**config.mk**
```make
export PLATFORM = ihp-sg13g2
export DESIGN_NAME = elem_rr_arbiter
export DESIGN_NICKNAME = d
export VERILOG_FILES = /design/src/rtl/elem_rr_arbiter.sv
export SDC_FILE = /design/constraint.sdc
export NUM_CORES = 1
export LEC_CHECK = 0
export ABC_AREA = 1
export BUFFER_PORTS_ARGS = -buffer_cell sg13g2_buf_2
export CAP_MARGIN = 40
export CORE_AREA = 18 18 81 84
export CTS_BUF_LIST = sg13g2_buf_8 sg13g2_buf_16
export CTS_CLUSTER_DIAMETER = 80
export DETAILED_ROUTE_END_ITERATION = 7
export DIE_AREA = 0 0 99 102
export PLACE_DENSITY_LB_ADDON = 0.15
export REMOVE_ABC_BUFFERS = 1
export SLEW_MARGIN = 20
export SYNTH_ARGS = -nofsm -noshare
export SYNTH_HDL_FRONTEND = slang
export SYNTH_SLANG_ARGS = --single-unit
```
**constraint.sdc**
```tcl
create_clock -name clk_i -period 3 [get_ports clk_i]
set_input_delay 0.45 -clock clk_i [delete_from_list [all_inputs] [get_ports clk_i]]
set_output_delay 0.45 -clock clk_i [all_outputs]
set_load 0.02 [all_outputs]
```
**src/rtl/elem_rr_arbiter.sv**
```systemverilog
// Round-robin arbiter with bounded-burst lock: N valid/ready requesters share one
// registered element stream output, each element tagged with its source index.
module elem_rr_arbiter #(
  parameter int NUM_REQ    = 4,
  parameter int ELEM_WIDTH = 4,
  parameter int BURST      = 1,
  localparam int IDW       = (NUM_REQ > 1) ? $clog2(NUM_REQ) : 1
) (
  input  logic                          clk_i,
  input  logic                          arst_ni,
  input  logic [NUM_REQ-1:0]            req_en_i,
  input  logic [NUM_REQ*ELEM_WIDTH-1:0] elem_in_i,
  input  logic [NUM_REQ-1:0]            elem_in_valid_i,
  output logic [NUM_REQ-1:0]            elem_in_ready_o,
  output logic [ELEM_WIDTH-1:0]         elem_out_o,
  output logic [IDW-1:0]                elem_out_id_o,
  output logic                          elem_out_valid_o,
  input  logic                          elem_out_ready_i
);

  localparam int CW = $clog2(BURST + 1);
  localparam logic [CW-1:0] BURST_C = CW'(BURST);

  logic                  vld_p1;
  logic [ELEM_WIDTH-1:0] data_p1;
  logic [IDW-1:0]        id_p1;
  logic [IDW-1:0]        owner;
  logic                  locked;
  logic [CW-1:0]         cnt;

  logic                  load;
  logic [NUM_REQ-1:0]    elig;
  logic                  keep;
  logic                  win_vld;
  logic [IDW-1:0]        winner;
  logic [ELEM_WIDTH-1:0] win_data;

  // Stage p0: winner selection and combinational ready
  always_comb begin
    load    = !vld_p1 || elem_out_ready_i;
    elig    = elem_in_valid_i & req_en_i;
    keep    = locked && elig[owner] && (cnt < BURST_C);
    win_vld = 1'b0;
    winner  = owner;
    if (keep) begin
      win_vld = 1'b1;
    end else begin
      // Rotating search starts just past the last owner and wraps back to it.
      for (int i = 1; i <= NUM_REQ; i++) begin
        if (!win_vld && elig[(int'(owner) + i) % NUM_REQ]) begin
          win_vld = 1'b1;
          winner  = IDW'((int'(owner) + i) % NUM_REQ);
        end
      end
    end
    win_data = '0;
    for (int k = 0; k < NUM_REQ; k++) begin
      if (winner == IDW'(k)) win_data = elem_in_i[k*ELEM_WIDTH +: ELEM_WIDTH];
    end
    elem_in_ready_o = '0;
    if (arst_ni && load && win_vld) elem_in_ready_o[winner] = 1'b1;
  end

  // Stage p1: output register and arbitration state
  always_ff @(posedge clk_i) begin
    if (!arst_ni) begin
      vld_p1  <= 1'b0;
      data_p1 <= '0;
      id_p1   <= '0;
      owner   <= IDW'(NUM_REQ - 1);
      locked  <= 1'b0;
      cnt     <= '0;
    end else if (load) begin
      if (win_vld) begin
        vld_p1  <= 1'b1;
        data_p1 <= win_data;
        id_p1   <= winner;
        if (keep) begin
          cnt <= cnt + CW'(1);
        end else begin
          owner  <= winner;
          cnt    <= CW'(1);
          locked <= 1'b1;
        end
      end else begin
        vld_p1 <= 1'b0;
        locked <= 1'b0;
      end
    end
  end

  assign elem_out_o       = data_p1;
  assign elem_out_id_o    = id_p1;
  assign elem_out_valid_o = vld_p1;

endmodule

```
**ihp-sg13g2_excerpts/config.mk**
```make
# From ihp-sg13g2/config.mk (excerpt)
# A value set with ?= is a default, which the design's own settings replace.
export DONT_USE_CELLS += \
sg13g2_lgcp_1 \
sg13g2_sighold \
sg13g2_slgcp_1 \
sg13g2_dfrbp_2
export MIN_ROUTING_LAYER    ?= Metal2
export MAX_ROUTING_LAYER    ?= Metal5
```
**ihp-sg13g2_excerpts/tech.lef**
```lef
# From ihp-sg13g2/lef/sg13g2_tech.lef (excerpt)
LAYER Metal1
  TYPE ROUTING ;
  DIRECTION HORIZONTAL ;
  PITCH 0.42 ;
  WIDTH 0.16 ;
END Metal1
LAYER Metal2
  TYPE ROUTING ;
  DIRECTION VERTICAL ;
  PITCH 0.48 ;
  WIDTH 0.20 ;
END Metal2
LAYER Metal3
  TYPE ROUTING ;
  DIRECTION HORIZONTAL ;
  PITCH 0.42 ;
  WIDTH 0.20 ;
END Metal3
LAYER Metal4
  TYPE ROUTING ;
  DIRECTION VERTICAL ;
  PITCH 0.48 ;
  WIDTH 0.20 ;
END Metal4
LAYER Metal5
  TYPE ROUTING ;
  DIRECTION HORIZONTAL ;
  PITCH 0.42 ;
  WIDTH 0.20 ;
END Metal5
# From ihp-sg13g2/lef/sg13g2_stdcell.lef (excerpt)
SITE CoreSite
  CLASS CORE ;
  SIZE 0.48 BY 3.78 ;
END CoreSite
```
**ihp-sg13g2_excerpts/setRC.tcl**
```tcl
# From ihp-sg13g2/setRC.tcl (excerpt)
# kohm/um and pF/um, for estimates until the routed wires are extracted.
set_layer_rc -layer Metal2 -resistance 2.53519E-03 -capacitance 1.69121E-04
set_layer_rc -layer Metal3 -resistance 1.54329E-03 -capacitance 1.82832E-04
set_layer_rc -layer Metal4 -resistance 6.31424E-04 -capacitance 1.66454E-04
set_layer_rc -layer Metal5 -resistance 6.84051E-04 -capacitance 8.57431E-05
set_wire_rc -signal -resistance 2.07259E-03 -capacitance 1.73072E-04
set_wire_rc -clock -resistance 2.48603E-03 -capacitance 1.44812E-04
```
**ihp-sg13g2_excerpts/cells.lib**
```liberty
/* Parts of the Liberty data used for synthesis and timing (excerpt, values as in the source). It
   holds, for a selection of cell families, the type with the most total area after synthesis (run
   1). Some cells of the worst setup path after layout (run 1) are included. Some of that path's
   arcs have their delay table, with only the index points near the path's slews and loads. Other
   cells, attributes and tables are omitted. */
/* ihp-sg13g2/lib/sg13g2_stdcell_typ_1p20V_25C.lib */
library (sg13g2_stdcell_typ_1p20V_25C) {
  delay_model : table_lookup;
  capacitive_load_unit (1,pf);
  leakage_power_unit : "1pW";
  time_unit : "1ns";
  voltage_unit : "1V";
  input_threshold_pct_fall : 50;
  input_threshold_pct_rise : 50;
  nom_temperature : 25;
  nom_voltage : 1.2;
  output_threshold_pct_fall : 50;
  output_threshold_pct_rise : 50;
  slew_lower_threshold_pct_fall : 20;
  slew_lower_threshold_pct_rise : 20;
  slew_upper_threshold_pct_fall : 80;
  slew_upper_threshold_pct_rise : 80;
  operating_conditions (sg13g2_stdcell_typ_1p20V_25C) {
    process : 1;
    temperature : 25;
    voltage : 1.2;
  }
  lu_table_template (TIMING_DELAY_7x7ds1) {
    variable_1 : input_net_transition;
    variable_2 : total_output_net_capacitance;
  }
  cell (sg13g2_a21oi_1) {
    area : 9.072;
    cell_leakage_power : 114.477;
    pin (Y) {
      direction : "output";
      function : "!((A1*A2)+B1)";
    }
    pin (A1) {
      direction : "input";
      capacitance : 0.00301392;
    }
    pin (A2) {
      direction : "input";
      capacitance : 0.00304949;
    }
    pin (B1) {
      direction : "input";
      capacitance : 0.00287829;
    }
  }
  cell (sg13g2_buf_1) {
    area : 7.2576;
    pin (X) {
      direction : "output";
      function : "A";
      timing () {
        related_pin : "A";
        timing_sense : positive_unate;
        timing_type : combinational;
        cell_fall (TIMING_DELAY_7x7ds1) {
          index_1 ("0.0186, 0.0966");
          index_2 ("0.039, 0.0648");
          values ( \
            "0.142774, 0.200168", \
            "0.177085, 0.234525" \
          );
        }
      }
    }
    pin (A) {
      direction : "input";
      capacitance : 0.00226339;
    }
  }
  cell (sg13g2_dfrbpq_1) {
    area : 48.9888;
    cell_leakage_power : 510.516;
    pin (Q) {
      direction : "output";
      function : "IQ";
      timing () {
        related_pin : "CLK";
        timing_sense : non_unate;
        timing_type : rising_edge;
        cell_rise (TIMING_DELAY_7x7ds1) {
          index_1 ("0.0186, 0.0966");
          index_2 ("0.001, 0.0234");
          values ( \
            "0.156312, 0.221556", \
            "0.193883, 0.259702" \
          );
        }
      }
    }
    pin (CLK) {
      direction : "input";
      capacitance : 0.00276968;
    }
    pin (D) {
      direction : "input";
      capacitance : 0.00141962;
    }
    pin (RESET_B) {
      direction : "input";
      capacitance : 0.00508666;
    }
    ff (IQ,IQN) {
      clear : "RESET_B'";
      clocked_on : "CLK";
      next_state : "D";
    }
  }
  cell (sg13g2_inv_1) {
    area : 5.4432;
    cell_leakage_power : 63.0032;
    pin (Y) {
      direction : "output";
      function : "!(A)";
    }
    pin (A) {
      direction : "input";
      capacitance : 0.00286745;
    }
  }
  cell (sg13g2_inv_2) {
    area : 7.2576;
    pin (Y) {
      direction : "output";
      function : "!(A)";
      timing () {
        related_pin : "A";
        timing_sense : negative_unate;
        timing_type : combinational;
        cell_fall (TIMING_DELAY_7x7ds1) {
          index_1 ("0.0966, 0.174");
          index_2 ("0.001, 0.0468");
          values ( \
            "0.0342181, 0.117249", \
            "0.0429622, 0.15119" \
          );
        }
      }
    }
    pin (A) {
      direction : "input";
      capacitance : 0.00567488;
    }
  }
  cell (sg13g2_nand2_1) {
    area : 7.2576;
    cell_leakage_power : 81.2456;
    pin (Y) {
      direction : "output";
      function : "!(A*B)";
    }
    pin (A) {
      direction : "input";
      capacitance : 0.00288593;
    }
    pin (B) {
      direction : "input";
      capacitance : 0.00297812;
    }
  }
  cell (sg13g2_nand2_2) {
    area : 10.8864;
    pin (Y) {
      direction : "output";
      function : "!(A*B)";
      timing () {
        related_pin : "B";
        timing_sense : negative_unate;
        timing_type : combinational;
        cell_fall (TIMING_DELAY_7x7ds1) {
          index_1 ("0.0186, 0.0966");
          index_2 ("0.001, 0.0468, 0.078");
          values ( \
            "0.0335398, 0.133185, 0.199677", \
            "0.0573555, 0.170153, 0.237361" \
          );
        }
      }
    }
    pin (A) {
      direction : "input";
      capacitance : 0.00559162;
    }
    pin (B) {
      direction : "input";
      capacitance : 0.00571313;
    }
  }
  cell (sg13g2_nor2_2) {
    area : 10.8864;
    pin (Y) {
      direction : "output";
      function : "!(A+B)";
      timing () {
        related_pin : "A";
        timing_sense : negative_unate;
        timing_type : combinational;
        cell_rise (TIMING_DELAY_7x7ds1) {
          index_1 ("0.0966, 0.174");
          index_2 ("0.001, 0.0234");
          values ( \
            "0.0627281, 0.136898", \
            "0.0745904, 0.16073" \
          );
        }
      }
    }
    pin (A) {
      direction : "input";
      capacitance : 0.00580332;
    }
    pin (B) {
      direction : "input";
      capacitance : 0.00560432;
    }
  }
  cell (sg13g2_nor2b_1) {
    area : 9.072;
    cell_leakage_power : 130.258;
    pin (Y) {
      direction : "output";
      function : "!(A+!B_N)";
      timing () {
        related_pin : "B_N";
        timing_sense : positive_unate;
        timing_type : combinational;
        cell_rise (TIMING_DELAY_7x7ds1) {
          index_1 ("0.0186, 0.0966, 0.174, 0.3294");
          index_2 ("0.001, 0.0234");
          values ( \
            "0.0718906, 0.203199", \
            "0.105429, 0.236985", \
            "0.126989, 0.258726", \
            "0.15766, 0.290193" \
          );
        }
      }
    }
    pin (A) {
      direction : "input";
      capacitance : 0.00292348;
    }
    pin (B_N) {
      direction : "input";
      capacitance : 0.00226593;
    }
  }
}
```
# [The excerpt's cells in the synthesized netlist (run 1)]
[synth_cell_usage] cell="dfrbpq_1" n=11 area_um2=538.9
[synth_cell_usage] cell="nand2_1" n=29 area_um2=210.5
[synth_cell_usage] cell="nand2_2" n=15 area_um2=163.3
[synth_cell_usage] cell="a21oi_1" n=13 area_um2=117.9
[synth_cell_usage] cell="nor2b_1" n=12 area_um2=108.9
[synth_cell_usage] cell="inv_1" n=12 area_um2=65.3
[synth_cell_usage] cell="nor2_2" n=4 area_um2=43.5
[synth_cell_usage] cell="inv_2" n=2 area_um2=14.5
[synth_cell_usage] cell="types not in the excerpt (10)" n=50 area_um2=493.5
[synth_cell_usage] cell="total" n=148 area_um2=1756.3

# [Slew, load and delay along the final worst setup path (run 1)]
# With extracted wires. A load is pins plus wire; the timer also models wire resistance, so a delay can differ from the table's value at that load.
[layout_path_start] path_kind="flip-flop to output port" launch_clk_at_ns=0.1229
[layout_arcs] cell="dfrbpq_1" arc="CLK to Q" edges="rise to rise" input_wire_delay_ns=0.0000 input_slew_ns=0.0253 load_pF=0.0154 arc_delay_ns=0.2015
[layout_arcs] cell="buf_1" arc="A to X" edges="rise to rise" input_wire_delay_ns=0.0002 input_slew_ns=0.0709 load_pF=0.0263 arc_delay_ns=0.1459
[layout_arcs] cell="buf_1" arc="A to X" edges="rise to rise" input_wire_delay_ns=0.0005 input_slew_ns=0.1134 load_pF=0.0231 arc_delay_ns=0.1529
[layout_arcs] cell="inv_2" arc="A to Y" edges="rise to fall" input_wire_delay_ns=0.0001 input_slew_ns=0.1010 load_pF=0.0400 arc_delay_ns=0.1062
[layout_arcs] cell="nand2_1" arc="B to Y" edges="fall to rise" input_wire_delay_ns=0.0007 input_slew_ns=0.0875 load_pF=0.0079 arc_delay_ns=0.0735
[layout_arcs] cell="nand2_1" arc="B to Y" edges="rise to fall" input_wire_delay_ns=0.0001 input_slew_ns=0.0555 load_pF=0.0140 arc_delay_ns=0.1038
[layout_arcs] cell="nand2_2" arc="B to Y" edges="fall to rise" input_wire_delay_ns=0.0002 input_slew_ns=0.0928 load_pF=0.0083 arc_delay_ns=0.0609
[layout_arcs] cell="nor2_1" arc="B to Y" edges="rise to fall" input_wire_delay_ns=0.0001 input_slew_ns=0.0432 load_pF=0.0050 arc_delay_ns=0.0393
[layout_arcs] cell="nor2b_1" arc="A to Y" edges="fall to rise" input_wire_delay_ns=0.0000 input_slew_ns=0.0469 load_pF=0.0094 arc_delay_ns=0.0952
[layout_arcs] cell="nand2_2" arc="B to Y" edges="rise to fall" input_wire_delay_ns=0.0001 input_slew_ns=0.0965 load_pF=0.0136 arc_delay_ns=0.0883
[layout_arcs] cell="nand2_2" arc="A to Y" edges="fall to rise" input_wire_delay_ns=0.0002 input_slew_ns=0.0573 load_pF=0.0071 arc_delay_ns=0.0401
[layout_arcs] cell="nand2_2" arc="A to Y" edges="rise to fall" input_wire_delay_ns=0.0001 input_slew_ns=0.0314 load_pF=0.0074 arc_delay_ns=0.0457
[layout_arcs] cell="buf_1" arc="A to X" edges="fall to fall" input_wire_delay_ns=0.0001 input_slew_ns=0.0355 load_pF=0.0426 arc_delay_ns=0.1580
[layout_arcs] cell="nor2_2" arc="A to Y" edges="fall to rise" input_wire_delay_ns=0.0003 input_slew_ns=0.1364 load_pF=0.0195 arc_delay_ns=0.1350
[layout_arcs] cell="nor2b_1" arc="B_N to Y" edges="rise to rise" input_wire_delay_ns=0.0002 input_slew_ns=0.1110 load_pF=0.0042 arc_delay_ns=0.1282
[layout_arcs] cell="buf_2" arc="A to X" edges="rise to rise" input_wire_delay_ns=0.0000 input_slew_ns=0.0675 load_pF=0.0228 arc_delay_ns=0.1132
[layout_capture] arrival_ns=1.8138 required_ns=2.5500 path_slack_ns=0.7362

==> results of run 1 <==
==> state kept, by name (all words and copies together), names as in the netlist <==
register          cells
cnt                   1
elem_out_o            4
elem_out_valid_o      1
owner                 2
elem_out_id_o         2
locked                1
==> power by group through the flow <==
stage               clock [mW]  sequential (mW)  combinational [mW]
floorplan                    0            0.316               0.420
detailed placement           0            0.296               0.620
finish                   0.109            0.294               0.619
global route             0.117            0.299               0.696
global placement             0            0.295               0.606
CTS                      0.111            0.295               0.623
==> cell families (layout without fill, tap and decap cells) <==
group | Yosys count | after routing | synth area share
flip-flops | 11 | 11 | 0.307
other | 1 | 11 | 0.00413
AO/OA/AOI/OAI | 18 | 18 | 0.0930
buffers and inverters | 16 | 62 | 0.0764
AND/OR/NAND/NOR | 101 | 101 | 0.511
XOR/XNOR | 1 | 1 | 0.00826
==> layout make-up <==
class | count | area (um2) | area share
flip-flops and latches | 11 | 539 | 0.241
multi-input cells | 120 | 1080 | 0.481
clock buffers | 3 | 70.8 | 0.0316
clock inverters | 1 | 5.44 | 0.00243
tie cells | 11 | 79.8 | 0.0357
inverters | 14 | 79.8 | 0.0357
repair buffers | 44 | 386 | 0.173
==> per-layer routing <==
layer	vias up	wire length (um)	track usage
Metal5	-	0	0
Metal4	0	54	0
Metal3	19	1380	0.0728
Metal1	588	-	-
Metal2	451	2440	0.160
==> stage by stage <==
stage	util	power (mW)	cell area, um2	hold slack (ns)
final	0.558	1.02	2240	0.283
after global routing	0.558	1.11	2240	0.310
after CTS	0.558	1.03	2240	0.288
after detailed placement	0.539	0.917	2160	0.281
after global placement	0.539	0.900	2160	0.279
after floorplan	-	0.736	1770	0.275
==> worst reg2reg max path, delay by kind of cell, from the launching register on <==
kind                   cells  stage delay [ns]
flip-flops                 1             0.20
buffers and inverters      6             0.71
AND/OR/NAND/NOR           12             0.85
==> how the worst min path moves through the flow <==
stage	cells past startpoint	slack, ns	endpoint
global route	2	0.31	elem_out_id_o[0]
finish	2	0.28	elem_out_id_o[0]
floorplan	2	0.27	cnt
global placement	2	0.28	elem_out_id_o[0]
detailed placement	2	0.28	elem_out_id_o[0]
CTS	2	0.29	elem_out_id_o[0]
==> layout by cell type, fill, tap and decap left out, types with 7 or more instances in the layout <==
| cell | synthesis | routed |
|---|---|---|
| buf_1 | 0 | 7 |
| nor2_1 | 11 | 11 |
| inv_1 | 12 | 13 |
| tiehi | 1 | 11 |
| a21oi_1 | 13 | 13 |
| nand2_2 | 15 | 15 |
| buf_2 | 1 | 37 |
| nand2_1 | 29 | 29 |
| nand3_1 | 23 | 23 |
| nor2b_1 | 12 | 12 |
| dfrbpq_1 | 11 | 11 |
==> metrics.cfg, run 1 <==
[run_status]
run_status=complete, no violations

[clock_tree]
cts_tree=built
cts_hold_buf=0
cts-resized-gates=0
clk_latency_ns=0.12
htreeDepth=1
postCtsSetupRepairBufs=0
clk_pin_slew_ns=0.03
clock_sinks=11
cts_root_buf=buf_8
cts_buffers=3
cts_max_path_buffers=2

[floorplanning]
start_util=0.438
io_pins=38
dieArea_um2=10100
core_region_area_um2=4010
num_rows=17
die_h_um=102
tap_cells=0
die_x_um=99

[synth]
syn-cell-area_um2=1760
synth_commonest_cells=29 x nand2_1, 23 x nand3_1, 15 x nand2_2, 13 x a21oi_1
ys_ff_latch=11
syn_inst=148
yosys_warnings=1
synthTopCellsByArea=dfrbpq_1 31%, nand2_1 12%, nand3_1 12%
synth-seq-area-share=0.307
synth_top_area_share=0.307
yosysUniqueCellTypes=18
post-synth-top-count-cell=nand2_1
syn_area_per_cell_um2=11.9
yosysTopAreaCell=dfrbpq_1
synth_ff_type=dfrbpq_1

[global_routing]
grt_use_total=0.0560
first_global_vias=1052
grt_pass1_wl_um=6360
grt_max_degree=9
grt_overflow=0
antenna_found_initial=0

[setup_path]
crit_chain=buf_1 -> buf_1 -> inv_2 -> nand2_1 -> nand2_1 -> nand2_2 -> nor2_1 -> nor2b_1 -> nand2_2 -> nand2_2 -> nand2_2 -> buf_1 -> nor2_2 -> nor2b_1 -> buf_2
cp_max_fo=8
rrSetupSlack_ns=1.13
rr_endpoint=elem_out_o[1]
crit_arrival_ns=1.81
cp_common_cell=nand2_2
cp_num_cells=15
start_kind=flop
slowest_delay_ns=0.20
worstPathRequired_ns=2.55
critPathSlowestCell=dfrbpq_1
critical_path_buf_inv_count=5
cp_top_family=simple AND/OR/NAND/NOR gates
r2r_start=owner[0]
crit_start=owner[0]
cp-end-kind=primary output
worstRegToRegCells=18
crit_type=flop to primary output
crit_end=elem_in_ready_o[2]

[layout]
final_cells=204
drive_gt1_frac=0.324
syn2layout_area_growth_pct=27.4
design.final.nets=232
n_antenna_cell=0
fillCellCount=245

[detailed_routing]
drtIter0Drc=57
wl_per_cell_um=19.0
dr.pass1.iters=4
routed_wl_um=3880
vias=1058
ant_nets=0
post-route-drc-count=0
vias_per_cell=5.19

[power]
clkPwrFrac=0.107
seq_power_share=0.288
p_switching_mw=0.441
power-per-cell-area_nw_per_um2=457
intPower_mw=0.581
p_comb_frac=0.606
p_leak_nw=121
swShare=0.432
ir_worst_vdd_mv=4.42

[flow_run]
max-cap-violations=0

[timing]
drv_fanout=0
tns_ns=0
slew_headroom=0.910
fin_ws_ns=0.736
fmax_mhz=442
worst_slew_pin_slew_ns=0.227
min_period_ns=2.26
slew_viol_final=0
fin_skew_ns=0.000355
final-setup-viol-count=0
rsz0062_at_grt=no
fin_crit_sh=0.755
hold_violations=0

[placement]
dp_hpwl_um=3400
place_inst=200
io_buffers=37
dp_slack_ns=0.879
place_congestion=0.494

[hold_path]
hold_path.class=flop to flop
worstHoldStart=elem_out_id_o[0]

(Power assumes the default switching activity.)
==> run 2, diff against run 1 <==
--- a/config.mk
+++ b/config.mk
@@ -5,7 +5,7 @@
 export SDC_FILE = /design/constraint.sdc
 export NUM_CORES = 1
 export LEC_CHECK = 0
-export ABC_AREA = 1
+export ABC_AREA = 0
 export BUFFER_PORTS_ARGS = -buffer_cell sg13g2_buf_2
 export CAP_MARGIN = 40
 export CORE_AREA = 18 18 81 84
==> constraint.sdc (replaced) <==
create_clock -name clk_i -period 1.82 [get_ports clk_i]
set_input_delay 0.273 -clock clk_i [delete_from_list [all_inputs] [get_ports clk_i]]
set_output_delay 0.273 -clock clk_i [all_outputs]
set_load 0.02 [all_outputs]
==> metrics.cfg, run 2 <==
[run_status]
run_status=complete, no violations

[layout]
final_common_cell=buf_2
n_antenna_cell=0
mostFrequentLayoutCells=37 x buf_2, 16 x nand2_1, 12 x o21ai_1, 12 x nor2_1
largest_reg_flops=4
syn2layout_area_growth_pct=25.4
design.final.nets=212
postLayoutCellArea_um2=2250
fin_util=0.561
drive_gt1_frac=0.261

[synth]
syn_area_per_cell_um2=13.6
synth_commonest_cells=16 x nand2_1, 12 x nor2_1, 12 x o21ai_1, 11 x and2_1, 11 x dfrbpq_1
syn-cell-area_um2=1790
syn_inst=132
ys_ff_latch=11
synth_top_area_share=0.300
synth_ff_type=dfrbpq_1
synth-simple-area-share=0.342
synth_compound_area_frac=0.182
post-synth-top-count-cell=nand2_1
synth_comb_area_leader=simple AND/OR/NAND/NOR gates
yosys_warnings=1
synth_mux_area_frac=0.105
yosysUniqueCellTypes=28
synthTopCellsByArea=dfrbpq_1 30%, nand2_1 6.5%, o21ai_1 6.1%
yosysTopAreaCell=dfrbpq_1
synth-seq-area-share=0.300
synth_xor_xnor_area_share=0.00809

[clock_tree]
cts_buffers=3
clk_pin_slew_ns=0.03
clock_sinks=11
cts-resized-gates=0
htreeDepth=1
postCtsSetupRepairBufs=0
clk_latency_ns=0.13
cts_max_path_buffers=2
cts_hold_buf=0
cts_tree=built
cts_root_buf=buf_8

[detailed_routing]
wl_per_cell_um=21.1
ant_nets=0
drtIter0Drc=73
routed_wl_um=3880
vias=1057
post-route-drc-count=0
vias_per_cell=5.74
dr.pass1.iters=4

[timing]
final-setup-viol-count=0
fin_crit_sh=0.879
fmax_mhz=625
fin_skew_ns=0.00110
slew_viol_final=0
worst_slew_pin_slew_ns=0.235
min_period_ns=1.60
rsz0062_at_grt=no
slew_headroom=0.906
tns_ns=0
fin_ws_ns=0.220
drv_fanout=0
hold_violations=0

[floorplanning]
core_region_area_um2=4010
start_util=0.448
num_rows=17
dieArea_um2=10100
io_pins=38
die_h_um=102
tap_cells=0
die_x_um=99

[global_routing]
grt_max_degree=9
grt_overflow=0
grt_use_total=0.0560
grt_pass1_wl_um=6260
first_global_vias=1062
antenna_found_initial=0

[setup_path]
cp-end-kind=primary output
cp_max_fo=7
worstPathRequired_ns=1.55
cp_common_cell=nand3_1
crit_chain=buf_1 -> mux4_1 -> nand2b_2 -> nand3_1 -> nand3_1 -> nor2_1 -> buf_2
crit_arrival_ns=1.33
slowest_delay_ns=0.25
crit_type=flop to primary output
critPathSlowestCell=dfrbpq_1
start_kind=flop

[power]
p_total_mw=0.858
power-per-cell-area_nw_per_um2=381
ir_worst_vdd_mv=2.16
p_leak_nw=118

[placement]
io_buffers=37
dp_hpwl_um=3360
place_congestion=0.473
placed_cell_area_um2=2170
dp_slack_ns=0.221

[flow_run]
max-cap-violations=0

[hold_path]
hold_path.class=flop to flop

==> run 2: changes by cell type in the layout (fill, tap and decap cells not counted), moves of 4 or more <==
cell	previous run	this run
nand3_1	23	7
mux2_1	0	5
a221oi_1	0	5
nor2b_1	12	4
nor2_2	4	0
inv_1	13	7
nor2b_2	5	1
nand2_1	29	16
o21ai_1	5	12
a21oi_1	13	5
nand2_2	15	1
a21o_1	0	5
and2_1	0	11
==> run 2: logic make-up (layout without fill, tap and decap cells) <==
logic type,after synthesis,count (layout)
and+or+nand+nor,69,69
AOI/OAI and AO/OA,30,30
DFF,11,11
buffers and inverters,11,53
muxes,9,9
other,1,11
xor gates and xnor gates,1,1
==> run 2: report_power, final <==
part | switching [mW] | internal, mW
clock network | 0.0618 | 0.123
logic | 0.150 | 0.135
registers | 0.0181 | 0.369
total | 0.230 | 0.627
==> run 2: metrics by stage <==
stage / instances / hold slack, ns
floorplan: 137 / 0.269
global placement: 180 / 0.283
detailed placement: 180 / 0.289
CTS: 184 / 0.297
global route: 184 / 0.315
finish: 184 / 0.290
==> run 2: worst max-delay path: cells and delay by family, from the launching register on <==
family,cells,cell delay (ns)
mux,1,0.15
buf+inv,2,0.27
flops,1,0.25
simple gates,4,0.53
==> run 2: worst paths after layout <==
kind,from,end,slack [ns],cells past startpoint
max,owner[1],elem_in_ready_o[0],0.22,7
max reg2reg,owner[0],elem_out_o[0],0.41,8
min reg2reg,locked,locked,0.29,2
min,locked,locked,0.29,2
==> run 2: final cells by class <==
class	count	area, um2
Clock buffer	3	70.8
Clock inverter	1	5.44
Fill cell	252	1760
Inverter	6	32.7
Multi-Input combinational cell	109	1140
Sequential cell	11	539
Tie cell	11	79.8
Timing Repair Buffer	43	379
==> run 2: metal layers <==
metal | vias to the layer above | track usage | wire length, um
Metal1 | 568 | - | -
Metal2 | 462 | 0.148 | 2260
Metal3 | 25 | 0.0825 | 1510
Metal4 | 2 | 0 | 103
Metal5 | - | 0 | 7
==> run 3, diff against run 2 <==
--- a/config.mk
+++ b/config.mk
@@ -5,14 +5,15 @@
 export SDC_FILE = /design/constraint.sdc
 export NUM_CORES = 1
 export LEC_CHECK = 0
-export ABC_AREA = 0
 export BUFFER_PORTS_ARGS = -buffer_cell sg13g2_buf_2
 export CAP_MARGIN = 40
-export CORE_AREA = 18 18 81 84
+export CELL_PAD_IN_SITES_DETAIL_PLACEMENT = 2
+export CELL_PAD_IN_SITES_GLOBAL_PLACEMENT = 2
+export CORE_ASPECT_RATIO = 0.9
+export CORE_UTILIZATION = 28
 export CTS_BUF_LIST = sg13g2_buf_8 sg13g2_buf_16
 export CTS_CLUSTER_DIAMETER = 80
 export DETAILED_ROUTE_END_ITERATION = 7
-export DIE_AREA = 0 0 99 102
 export PLACE_DENSITY_LB_ADDON = 0.15
 export REMOVE_ABC_BUFFERS = 1
 export SLEW_MARGIN = 20
==> metrics.cfg, run 3 (synthesis gave the netlist of run 2 again) <==
[clock_tree]
clk_latency_ns=0.13
cts_tree=built
cts_buffers=3
postCtsSetupRepairBufs=0
cts_max_path_buffers=2
clock_sinks=11
cts_root_buf=buf_8
htreeDepth=1
clk_pin_slew_ns=0.03

[timing]
min_period_ns=1.64
fin_skew_ns=0.000343
final-setup-viol-count=0
hold_violations=0
tns_ns=0
whs_ns=0.305
fin_crit_sh=0.903
drv_fanout=0
worst_slew_pin_slew_ns=0.247
rsz0062_at_grt=no
slew_headroom=0.902
fmax_mhz=609
slew_viol_final=0

[detailed_routing]
dr.pass1.iters=4
vias_per_cell=5.79
vias=1060
top_layer=Metal4
dr_wl_metal3_um=1970
post-route-drc-count=0
routed_wl_um=4860
ant_nets=0
drtIter0Drc=49
wl_metal4_um=25
wl_per_cell_um=26.6
metal2_length_um=2870

[placement]
io_buffers=37
place_congestion=0.474
placed_cell_area_um2=2170
dp_hpwl_um=4230
place_inst=179

[run_status]
run_status=complete, no violations

[setup_path]
slowest_delay_ns=0.30
critPathSlowestCell=dfrbpq_1
cp-end-kind=primary output
crit_type=flop to primary output
crit_chain=buf_1 -> nor3_1 -> o21ai_1 -> nand3_1 -> nand2_1 -> nand2_1 -> nor2_1 -> buf_2
cp_top_family=simple AND/OR/NAND/NOR gates
crit_arrival_ns=1.37
start_kind=flop
cp_max_fo=8
rrSetupSlack_ns=0.26
cp_common_cell=nand2_1
critical_path_buf_inv_count=2
worstPathRequired_ns=1.55

[floorplanning]
core_region_area_um2=6030
die_h_um=111
die_x_um=119
io_pins=38
num_rows=19
tap_cells=0
start_util=0.297
dieArea_um2=13200

[layout]
design.final.nets=211
syn2layout_area_growth_pct=25.1
postLayoutCellArea_um2=2240
largest_reg_flops=4
final_cells=183
final_common_cell=buf_2
n_antenna_cell=0
mostFrequentLayoutCells=37 x buf_2, 16 x nand2_1, 12 x o21ai_1, 12 x nor2_1
drive_gt1_frac=0.268

[power]
ir_worst_vdd_mv=3.41
power-per-cell-area_nw_per_um2=389
p_total_mw=0.872
p_leak_nw=242

[hold_path]
hold_path.class=flop to flop

[global_routing]
first_global_vias=1200
grt_pass1_wl_um=8000
grt_max_degree=9
grt_use_total=0.0539
antenna_found_initial=0
grt_overflow=0

[flow_run]
max-cap-violations=0

run 3: what timing repair did:
item | 4_1_cts | 5_1_grt
setup endpoints to repair | 0 | 1
hold buffers | 0 | 0
resized for setup | 0 | 1
run 3: power breakdown:
group          internal, mW  total, mW  switching (mW)
sequential            0.369      0.392          0.0222
combinational         0.134      0.292           0.158
clock                 0.123      0.189          0.0655
run 3: area by class of cell:
class / instances / area (um2)
inverters: 6 / 34.5
repair buffers: 42 / 372
fillers: 436 / 3790
clock inverters: 1 / 5.44
multi-input cells: 109 / 1140
tie cells: 11 / 79.8
clock buffers: 3 / 70.8
flip-flops and latches: 11 / 539
run 3: final timing paths:
| kind | start | to | depth (start not counted) |
|---|---|---|---|
| worst min register to register | locked | locked | 2 |
| worst max-delay path | owner[0] | elem_in_ready_o[3] | 8 |
| worst max register to register | owner[0] | elem_out_o[3] | 7 |
| worst min-delay path | locked | locked | 2 |
run 3: metal layers:
metal,GRT usage,vias up
Metal5,0,-
Metal4,0,0
Metal3,0.0799,9
Metal2,0.143,484
Metal1,-,567
run 3: metrics by stage:
step / utilization / worst slack, ns
2_1_floorplan: - / 0.378
3_3_place_gp: 0.359 / 0.168
5_1_grt: 0.372 / 0.0227
6_report: 0.372 / 0.177
4_1_cts: 0.372 / 0.134
3_5_place_dp: 0.359 / 0.172
run 3: tightest hold or removal path: cells and delay by family, from the launching register on:
| family | cells | cell delay, ns |
|---|---|---|
| AO/OA/AOI/OAI | 1 | 0.06 |
| buffers and inverters | 1 | 0.05 |
| flip-flops | 1 | 0.17 |
